[src/rtl/cpu_reg_file.sv]
// Parametrised register file: two registered read ports, one write port, write-to-read bypass,
// optional hardwired zero register and an internal sweep that zeroes every entry.
module cpu_reg_file #(
  parameter int unsigned DATA_W   = 32,
  parameter int unsigned DEPTH    = 8,
  parameter int unsigned ADDR_W   = $clog2(DEPTH),
  parameter int unsigned ZERO_REG = 0
) (
  input  logic              clk,
  input  logic              rst_n,
  input  logic              clear,
  output logic              busy,
  input  logic              read,
  input  logic [ADDR_W-1:0] rAddr0,
  input  logic [ADDR_W-1:0] rAddr1,
  output logic [DATA_W-1:0] rData0,
  output logic [DATA_W-1:0] rData1,
  output logic              rValid,
  input  logic              write,
  input  logic [ADDR_W-1:0] wAddr,
  input  logic [DATA_W-1:0] wData
);

  typedef enum logic [0:0] {StSweep, StIdle} state_e;

  state_e            stateQ, stateD;
  logic [ADDR_W-1:0] idxQ, idxD;
  logic [DATA_W-1:0] mem [DEPTH];
  logic [DATA_W-1:0] rData0Q, rData0D, rData1Q, rData1D;
  logic              rValidQ, rValidD;

  logic              idle;
  logic              wEff;
  logic              hit0, hit1, zero0, zero1;
  logic              memWe;
  logic [ADDR_W-1:0] memAddr;
  logic [DATA_W-1:0] memWData;

  always_comb begin
    idle  = (stateQ == StIdle);
    // A write to the hardwired zero register is dropped and must not feed the bypass either.
    wEff  = idle && write && !((ZERO_REG != 0) && (wAddr == '0));
    zero0 = (ZERO_REG != 0) && (rAddr0 == '0);
    zero1 = (ZERO_REG != 0) && (rAddr1 == '0);
    hit0  = wEff && (wAddr == rAddr0);
    hit1  = wEff && (wAddr == rAddr1);

    stateD = stateQ;
    idxD   = idxQ;
    if (!idle) begin
      idxD = idxQ + ADDR_W'(1);
      if (idxQ == ADDR_W'(DEPTH - 1)) stateD = StIdle;
    end else if (clear) begin
      stateD = StSweep;
      idxD   = '0;
    end

    memWe    = rst_n && (!idle || wEff);
    memAddr  = idle ? wAddr : idxQ;
    memWData = idle ? wData : '0;

    rData0D = rData0Q;
    rData1D = rData1Q;
    rValidD = 1'b0;
    if (idle && read) begin
      rValidD = 1'b1;
      rData0D = zero0 ? '0 : (hit0 ? wData : mem[rAddr0]);
      rData1D = zero1 ? '0 : (hit1 ? wData : mem[rAddr1]);
    end
  end

  always_ff @(posedge clk) begin
    if (!rst_n) begin
      stateQ  <= StSweep;
      idxQ    <= '0;
      rData0Q <= '0;
      rData1Q <= '0;
      rValidQ <= 1'b0;
    end else begin
      stateQ  <= stateD;
      idxQ    <= idxD;
      rData0Q <= rData0D;
      rData1Q <= rData1D;
      rValidQ <= rValidD;
    end
  end

  // Storage is never reset directly; the sweep after reset zeroes it.
  always_ff @(posedge clk) begin
    if (memWe) mem[memAddr] <= memWData;
  end

  assign busy   = (stateQ == StSweep);
  assign rData0 = rData0Q;
  assign rData1 = rData1Q;
  assign rValid = rValidQ;

endmodule
[config.mk]
export PLATFORM = asap7
export DESIGN_NAME = cpu_reg_file
export DESIGN_NICKNAME = d
export VERILOG_FILES = /design/src/rtl/cpu_reg_file.sv
export SDC_FILE = /design/constraint.sdc
export NUM_CORES = 1
export LEC_CHECK = 0
export BUFFER_PORTS_ARGS = -buffer_cell BUFx4_ASAP7_75t_R
export CAP_MARGIN = 20
export CORE_UTILIZATION = 26
export CORNER = BC
export CTS_BUF_LIST = BUFx4_ASAP7_75t_R
export DETAILED_ROUTE_END_ITERATION = 10
export PLACE_DENSITY_LB_ADDON = 0.2
export SLEW_MARGIN = 15
export SYNTH_ARGS = -nofsm -noshare
export SYNTH_HDL_FRONTEND = slang
export SYNTH_SLANG_ARGS = --single-unit
[constraint.sdc]
# times in ps, capacitances in fF
create_clock -name clk -period 338 [get_ports clk]
set_clock_uncertainty 5 [all_clocks]
set_input_delay 16.9 -clock clk [delete_from_list [all_inputs] [get_ports clk]]
set_output_delay 16.9 -clock clk [all_outputs]
set_load 2 [all_outputs]
* After elaboration in Yosys (flattened, before gate mapping) *
Memories as Yosys holds them, arrays and structs flattened. A register that Yosys moved wholly into a read port is not among the register bits.
Index checks and enable logic that the tools add are counted.

storage, ports and cells
  register bits after elaboration = 5
  RAM bits = 256
  bits of input ports = 46
  output and inout port bits = 66
  memories kept = 1

memories
  memory  depth  bits a word  rd ports  clocked after memory_dff  write ports  RTL line  RTL
  mem     8      32           2         2                         1            28        logic [DATA_W-1:0] mem [DEPTH];

cells by class
  add/sub/neg operators = 1
  equality and inequality tests = 2
  muxes and demuxes = 10
  bitwise gates (word level) = 1
  reductions and logical operators = 7

operators with widths
  operator               number
  $mux W32               1
  $mux W3                3
  $mux W1                6
  $add A3 B1 Y3 const B  1
  $eq A3 B3 Y1 const B   1
  $logic_and A1 B1 Y1    3
  $logic_not A1 Y1       3
  $ne A2 B2 Y1 const B   1
  $logic_or A1 B1 Y1     1
  $not A1 Y1             1

* Depth between registers and ports, before layout *
Gate-level depths: netlist of run 1.

  depth in word-level cells = 5
  mapped depth = 9

* Least setup slack after synthesis of run 1 *
OpenSTA, ideal clock, no wires.

  path kind = flip-flop to flip-flop
  start = register stateQ, in the netlist idle
  end = register rData0Q[16], in the netlist rData0[16] (read register of mem)
  setup time = 10.1 ps
  arrival time = 201.5 ps
  data required time = 322.9 ps
  slack = 121.4 ps
  stages on the path, launching flop included = 9
  path buffers = 2
  clock period less this slack = 216.6 ps
  path through = DFFHQNx1 -> BUFx6f -> INVx4 -> AND2x2 -> OR3x1 -> AO21x2 -> BUFx3 -> OR4x1 -> OA211x2

on the way
  cells in the longest elaborated chain, start to end = 1

ends and longest elaborated chain
  what                    RTL line  RTL
  from (decl)             26        state_e stateQ, stateD;
  from (signal assigned)  74        stateQ <= StSweep;
  from (signal assigned)  80        stateQ <= stateD;
  $logic_and A1 B1 Y1     65        if (idle && read) begin
  to (decl)               29        logic [DATA_W-1:0] rData0Q, rData0D, rData1Q, rData1D;

No other way between the ends.
A chain may end at the register's enable or synchronous reset.

* Worst setup path in the final report of run 1 *
  start = register stateQ, in the netlist idle
  end = register rData0Q[13], in the netlist rData0[13] (read register of mem)

The elaborated chain is that of the path after synthesis.

==> flow_summary.ini, run 1 <==
[outcome]
outcome = finished clean

[power_and_ir_drop]
p_per_area_mw_per_mm2 = 14700
ir_drop_mv = 2.92
leakagePower_nw = 192
finalPower_mw = 4.20

[logic_synthesis]
synthAdderAreaFrac_pct = 0
seq_area_frac_synth_pct = 36.9
synthTopCellsByArea = DFFHQNx1 37%, OA211x2 15%, AO21x1 10%
ys_warn_count = 1
synth_compound_area_share_pct = 27.4
synth-main-ff-cell = DFFHQNx1
synth_comb_area_leader = compound AO/OA/AOI/OAI gates
synth-xor-area-share_pct = 0.250
yosysTopAreaCell = DFFHQNx1
postSynth.asyncResetShare_pct = 0
avgSynthCellArea_sq_um = 0.121
syn_inst = 2128
synth_simple_gate_area_share_pct = 25.4
synthDominantCellAreaShare_pct = 36.9
syn-cell-area_sq_um = 257
syn-num-nets = 2174
ys_ff_latch = 325
synth_cell_types = 26

[worst_setup_path]
critPathKind = reg2reg
crit_chain = INVx4, AND2x2, OR3x1, AO21x2, NOR2x1, BUFx3, OA211x2
arrival_ps = 341
cp-end-kind = flop
crit_buf_inv = 2
crit_fanout = 25
slowest_delay_ps = 46
rrSetupSlack_ps = 60
critPathRequiredTime_ps = 401
path_delay_family = compound AO/OA/AOI/OAI gates
cpMaxStageDelayCell = DFFHQNx1
start_kind = flop

[cts]
cts_tree = built
cts_resized = 0
cts-buffers-inserted = 60
cts-root-buf = BUFx4
clk_pin_slew_ps = 14
cts_htree_levels = 2
clock_path_buffers = 3
clock-sinks = 325
clk_latency_ps = 80

[route]
via_count = 20205
initialDrtViolationCount = 462
drc = 0
drt_first_pass_iters = 4
routed_wl_microns = 7790
ant_nets = 0
wl_per_cell_microns = 2.97
vias_per_cell = 7.71

[final_layout]
regArea_sq_um = 94.8
drive_gt1_share_pct = 37.4
multi_input_area_sq_um = 137
syn2layout_area_growth_pct = 11.0
diodes = 0
n_fill_cell = 4590
num-nets-final = 2328
utilization_pct = 29.0

[floorplan]
die_x_microns = 33.4
rows = 116
initial_core_util_pct = 26.2
coreArea_sq_um = 983
die_y_microns = 33.4
top_level_ports = 112
dieArea_sq_mm = 0.00112

[placement]
port-buffer-count = 111
pre_cts_ws_ps = 65.5
dp.final_hpwl_microns = 4560
place_congestion = 0.550

[global_routing]
grt.total_usage_pct = 8.20
grt_first_pass_wirelength_microns = 11200
grt_start_max_net_pins = 65
grt-ovfl-total = 0
grt_pass1_vias = 18184

[flow_run]
maxCapViolations = 0

[min_path]
hold_path.class = in2reg

[timing]
max_freq_mhz = 3600
layout_setup_ws_ps = 60.4
whs_ps = 8.24
post-route-period-util_pct = 82.1
slew_viol_final = 0
final.setup.tns_ps = 0
worstMarginPinSlew_ps = 141
relSlewSlack_pct = 55.8
setup_viol = 0
rsz0062_at_grt = false
hold_viol = 0
fin_crit_ps = 278
## state kept, by name, indices dropped and copies added, names as in the netlist
| name | count |
|---|---|
| idle | 1 |
| idxQ | 3 |
| mem | 256 |
| rData0 | 32 |
| rData1 | 32 |
| rValid | 1 |
## placed cells by master (no fill, tap or decap)
master    Yosys  final
BUFx5         0      2
OA211x2     321    321
INVx4         1      1
INVx2         0      9
BUFx3        29     40
OR3x1        28     28
AND2x2       46     46
BUFx4         0    208
AND3x2        0      8
INVx3         0      2
BUFx6f        6     21
OR4x1        10     10
AOI22x1       1      1
AO22x1        1      1
NAND2x2       0      1
AO21x1      293    293
AO21x2        2      2
OA21x2       67     67
BUFx2       131    108
NOR2x1      264    264
AND3x1       14      6
XOR2x2        2      2
OR5x1        64     64
NAND2x1     264    263
OAI21x1       1      1
OR2x2        32     32
DFFHQNx1    325    325
INVx1       201    201
NAND3x1       1      1
XNOR2x2       2      2
## timing repair
item                                   CTS  global route
hold buffers                           108             0
endpoints found under the hold margin  306             0
setup buffers                            0             0
setup endpoints to repair                0             0
## layer usage
metal	wire, microns	GRT usage (%)
M2	3290	19.7
M3	3800	17.0
M4	532	1.55
M5	170	1.44
M6	0	0
M7	0	0
## final cells by class
cell class | instances | area share [%]
Multi-Input combinational cell | 1413 | 47.9
Sequential cell | 325 | 33.2
Timing Repair Buffer | 280 | 9.04
Clock buffer | 99 | 3.54
Inverter | 202 | 3.11
Tap cell | 291 | 2.97
Clock inverter | 11 | 0.235
## worst register-to-register path, stage delays in order, from the launching register on
cell and delay (ps):
DFFHQNx1 46, INVx4 22, AND2x2 27, OR3x1 21, AO21x2 40, NOR2x1 38, BUFx3 30, OA211x2 40
## final timing paths
| check | start | cells past startpoint | endpoint |
|---|---|---|---|
| min | wData[3] | 6 | mem[6][3]$_DFFE_PP_ |
| max | idle$_SDFF_PN0_ | 7 | rData0[13]$_SDFFE_PN0P_ |
| max reg2reg | idle$_SDFF_PN0_ | 7 | rData0[13]$_SDFFE_PN0P_ |
| min reg2reg | mem[4][25]$_DFFE_PP_ | 2 | mem[4][25]$_DFFE_PP_ |
## cell usage after synthesis (28+ instances only)
library cell / number
AND2x2: 46
AO21x1: 293
BUFx2: 131
BUFx3: 29
DFFHQNx1: 325
INVx1: 201
NAND2x1: 264
NOR2x1: 264
OA211x2: 321
OA21x2: 67
OR2x2: 32
OR3x1: 28
OR5x1: 64
## stage by stage
step | instances | area, sq um
after floorplan | 2128 | 257
after global placement | 2403 | 267
after detailed placement | 2403 | 267
after CTS | 2621 | 285
after global routing | 2621 | 285
final | 2621 | 285
## power breakdown
part / switching (mW) / internal [mW] / total [mW] / leakage [nW]
Combinational: 0.390 / 0.464 / 0.855 / 134
Clock: 0.579 / 0.699 / 1.28 / 7.93
Sequential: 0.224 / 1.85 / 2.07 / 50.4
## cell families after synthesis
logic type             count (synthesis)
flip-flops                           325
XOR/XNOR                               4
buffers and inverters                390
AO/OA/AOI/OAI                        686
AND/OR/NAND/NOR                      723
No activity file was read; power rests on OpenSTA's default activity.
==> inputs of run 2 (changes only) <==
Clock period 338 ps to 250 ps, I/O delays scaled along.
==> flow_summary.ini, run 2 (synthesis gave the netlist of run 1 again) <==
[outcome]
outcome = finished clean

[power_and_ir_drop]
power.internal_mw = 4.03
finalPower_mw = 5.62
swShare_pct = 28.3
leakagePower_nw = 199
power_frac_comb_pct = 20.9
clkPwrFrac_pct = 29.2
ir_drop_mv = 3.90
p_per_area_mw_per_mm2 = 19300
seqPwrFrac_pct = 49.8
power_switching_mw = 1.59

[worst_setup_path]
critPathRequiredTime_ps = 314
start_kind = flop
rrSetupSlack_ps = 11
critPathKind = reg2reg
arrival_ps = 303
cp-end-kind = flop
crit_fanout = 21

[global_routing]
grt.total_usage_pct = 8.06
grt_first_pass_wirelength_microns = 11000
grt_pass1_vias = 18189
grt-ovfl-total = 0
grt_start_max_net_pins = 51

[timing]
final.setup.tns_ps = 0
worstMarginPinSlew_ps = 88.5
max_freq_mhz = 4180
hold_viol = 0
rsz0062_at_grt = false
post-route-period-util_pct = 95.6
slew_viol_final = 0
fin_crit_ps = 239
setup_viol = 0
relSlewSlack_pct = 72.3

[cts]
post-cts-setup-buffer-count = 0
clock_path_buffers = 3
clock-sinks = 325
cts_htree_levels = 2
cts-buffers-inserted = 58
hold_buffers = 118
cts_tree = built
clk_latency_ps = 78
cts_resized = 0
cts-root-buf = BUFx4
clk_pin_slew_ps = 13

[final_layout]
diodes = 0
num-nets-final = 2371
layout_common_cells = 325 x DFFHQNx1, 321 x OA211x2, 293 x AO21x1
drive_gt1_share_pct = 38.4
largest_register_ffs = 256
final_area_sq_um = 291
final_common_cell = DFFHQNx1
regMostFlops = mem
instances_no_fill = 2657
utilization_pct = 29.6
syn2layout_area_growth_pct = 13.1

[route]
ant_nets = 0
wl_per_cell_microns = 2.89
vias_per_cell = 7.56
routed_wl_microns = 7680
drc = 0
m2_length_microns = 3220
wl_m4_microns = 547
drt_first_pass_iters = 4
via_count = 20087
initialDrtViolationCount = 549
wl_m3_microns = 3740

[floorplan]
die_x_microns = 33.4
rows = 116
dieArea_sq_mm = 0.00112
die_y_microns = 33.4
initial_core_util_pct = 26.2
coreArea_sq_um = 983
top_level_ports = 112

[placement]
dpl-instance-area_sq_um = 272
dp.final_hpwl_microns = 4880
place_congestion = 0.573
port-buffer-count = 111
dp.cells = 2435

[min_path]
hold_path.class = in2reg

[flow_run]
maxCapViolations = 0
run 2: power by group through the flow:
stage | clock network, mW | registers, mW | logic, mW
floorplan | 0 | 2.84 | 1.01
global placement | 0 | 2.87 | 1.13
detailed placement | 0 | 2.87 | 1.14
CTS | 1.67 | 2.80 | 1.17
global route | 1.76 | 2.82 | 1.23
finish | 1.64 | 2.80 | 1.18
run 2: area by class of cell:
class	count	area [sq um]
Clock buffer	93	9.49
Sequential cell	325	94.8
Tap cell	291	8.49
Timing Repair Buffer	325	32.0
Fill cell	4616	692
Clock inverter	8	0.496
Inverter	202	8.88
Multi-Input combinational cell	1413	137
run 2: metal layers:
metal	track usage [%]	vias to the layer above	share of wire, %
M6	0	0	0.026
M7	0	-	0
M2	19.1	11182	42
M1	-	7691	-
M4	1.69	169	7.1
M3	16.7	1041	49
M5	1.53	4	2.3
run 2: worst max-delay path, cell delays in order, from the launching register on:
cell and delay [ps]:
DFFHQNx1 46, BUFx3 25, AND2x2 22, OR3x1 21
AO21x2 24, NOR2x1 15, BUFx6f 18, OA211x2 30
run 2: stage by stage:
step,hold WS [ps],setup slack [ps]
after floorplan,8.05,33.4
after global placement,30.0,21.2
after detailed placement,30.2,20.5
after CTS,0.108,20.8
after global routing,0.0727,10.3
final,6.44,10.9
run 2: worst paths after layout:
check                  startpoint                      to  depth (start not counted)
max               idle$_SDFF_PN0_  rData0[4]$_SDFFE_PN0P_                          7
min                      wData[4]     mem[0][4]$_DFFE_PP_                          6
max reg2reg       idle$_SDFF_PN0_  rData0[4]$_SDFFE_PN0P_                          7
min reg2reg  mem[4][10]$_DFFE_PP_    mem[4][10]$_DFFE_PP_                          2
==> inputs of run 3 (changes only) <==
Settings changed: PLACE_DENSITY_LB_ADDON 0.2 to 0.08.
==> flow_summary.ini, run 3 (synthesis gave the netlist of run 1 again) <==
[global_routing]
grt-ovfl-total = 0
grt.total_usage_pct = 8.58
grt_start_max_net_pins = 61
grt_pass1_vias = 18316
grt_first_pass_wirelength_microns = 11600

[timing]
worstMarginPinSlew_ps = 150
relSlewSlack_pct = 53.0
layout_setup_ws_ps = 2.80
setup_viol = 0
post-route-period-util_pct = 98.9
hold_viol = 0
max_freq_mhz = 4050
fin_crit_ps = 247
rsz0062_at_grt = false
final.setup.tns_ps = 0
slew_viol_final = 0

[worst_setup_path]
critPathKind = reg2reg
arrival_ps = 317
critPathRequiredTime_ps = 320
slowest_delay_ps = 47
start_kind = flop
cp-end-kind = flop
cpMaxStageDelayCell = DFFHQNx1
crit_chain = INVx4, AND2x2, OR3x1, AO21x2, BUFx6f, OR4x1, OA211x2
crit_fanout = 20

[flow_run]
maxCapViolations = 0

[min_path]
hold_path.class = in2reg

[route]
routed_wl_microns = 8210
initialDrtViolationCount = 437
drc = 0
m2_length_microns = 3530
wl_m4_microns = 407
via_count = 20276
wl_per_cell_microns = 3.06
drt_first_pass_iters = 4
vias_per_cell = 7.56
wl_m3_microns = 4060
ant_nets = 0

[final_layout]
final_common_cell = DFFHQNx1
largest_register_ffs = 256
syn2layout_area_growth_pct = 13.8
layout_common_cells = 325 x DFFHQNx1, 321 x OA211x2, 293 x AO21x1
num-nets-final = 2396
n_fill_cell = 4716
diodes = 0
regMostFlops = mem
drive_gt1_share_pct = 39.0
instances_no_fill = 2681

[cts]
cts-buffers-inserted = 61
clock-sinks = 325
clk_pin_slew_ps = 15
clk_latency_ps = 79
cts_tree = built
cts_htree_levels = 2
post-cts-setup-buffer-count = 0
cts-root-buf = BUFx4
clock_path_buffers = 3

[placement]
place_congestion = 0.552
dp.final_hpwl_microns = 5320
pre_cts_ws_ps = 14.4
dp.cells = 2447
port-buffer-count = 111

[floorplan]
dieArea_sq_mm = 0.00112
top_level_ports = 112
coreArea_sq_um = 983
die_x_microns = 33.4
rows = 116
initial_core_util_pct = 26.2
die_y_microns = 33.4

[power_and_ir_drop]
p_per_area_mw_per_mm2 = 19300
leakagePower_nw = 200
ir_drop_mv = 3.86

[outcome]
outcome = finished clean
run 3: cell count changes in the layout (fill, tap and decap cells not counted), sizes merged:
| cell | before | now |
|---|---|---|
| BUF | 418 | 438 |
| INV | 210 | 214 |
run 3: final timing paths:
kind | startpoint | cells past startpoint | endpoint | slack (ps)
worst max-delay path | idle$_SDFF_PN0_ | 7 | rData0[31]$_SDFFE_PN0P_ | 3
worst max register to register | idle$_SDFF_PN0_ | 7 | rData0[31]$_SDFFE_PN0P_ | 3
worst min-delay path | wData[27] | 6 | mem[0][27]$_DFFE_PP_ | 8
worst min register to register | mem[4][21]$_DFFE_PP_ | 2 | mem[4][21]$_DFFE_PP_ | 45
run 3: what timing repair did:
action	CTS	global route
setup endpoints to repair	0	7
endpoints found under the hold margin	311	0
hold buffers	131	0
gates resized for setup	0	2
run 3: layout make-up:
type / instances / area, sq um / share of cell area (%)
Sequential cell: 325 / 94.8 / 32.4
Tap cell: 291 / 8.49 / 2.90
Clock buffer: 91 / 9.29 / 3.17
Timing Repair Buffer: 347 / 33.7 / 11.5
Inverter: 202 / 8.88 / 3.03
Clock inverter: 12 / 0.700 / 0.239
Multi-Input combinational cell: 1413 / 137 / 46.8
run 3: routing by layer:
metal / share of wire, % / GRT usage [%] / up-vias
M2: 43 / 20.2 / 11506
M5: 2.5 / 1.60 / 3
M4: 5.0 / 1.59 / 190
M7: 0 / 0 / -
M6: 0.037 / 0 / 0
M1: - / - / 7740
M3: 49 / 18.1 / 837
run 3: metrics by stage:
stage                     util, %  cell area, sq um  total power, mW  hold WS, ps
final                        29.8               293             5.64         7.93
after global routing         29.8               293             5.83        0.537
after CTS                    29.8               292             5.67        0.282
after detailed placement     27.8               273             4.01         31.9
after global placement       27.8               273             4.01         31.8
after floorplan                 -               257             3.85         8.05
run 3: worst max-delay path: cells and delay by family, from the launching register on:
family | cells | cell delay (ps)
buf+inv | 2 | 37
compound gates | 2 | 48
flops | 1 | 47
simple gates | 3 | 80
run 3: power breakdown:
part / leakage, nW / switching (mW) / internal (mW)
clock network: 7.32 / 0.783 / 0.870
registers: 50.4 / 0.303 / 2.50
logic: 142 / 0.537 / 0.649
total: 200 / 1.62 / 4.02
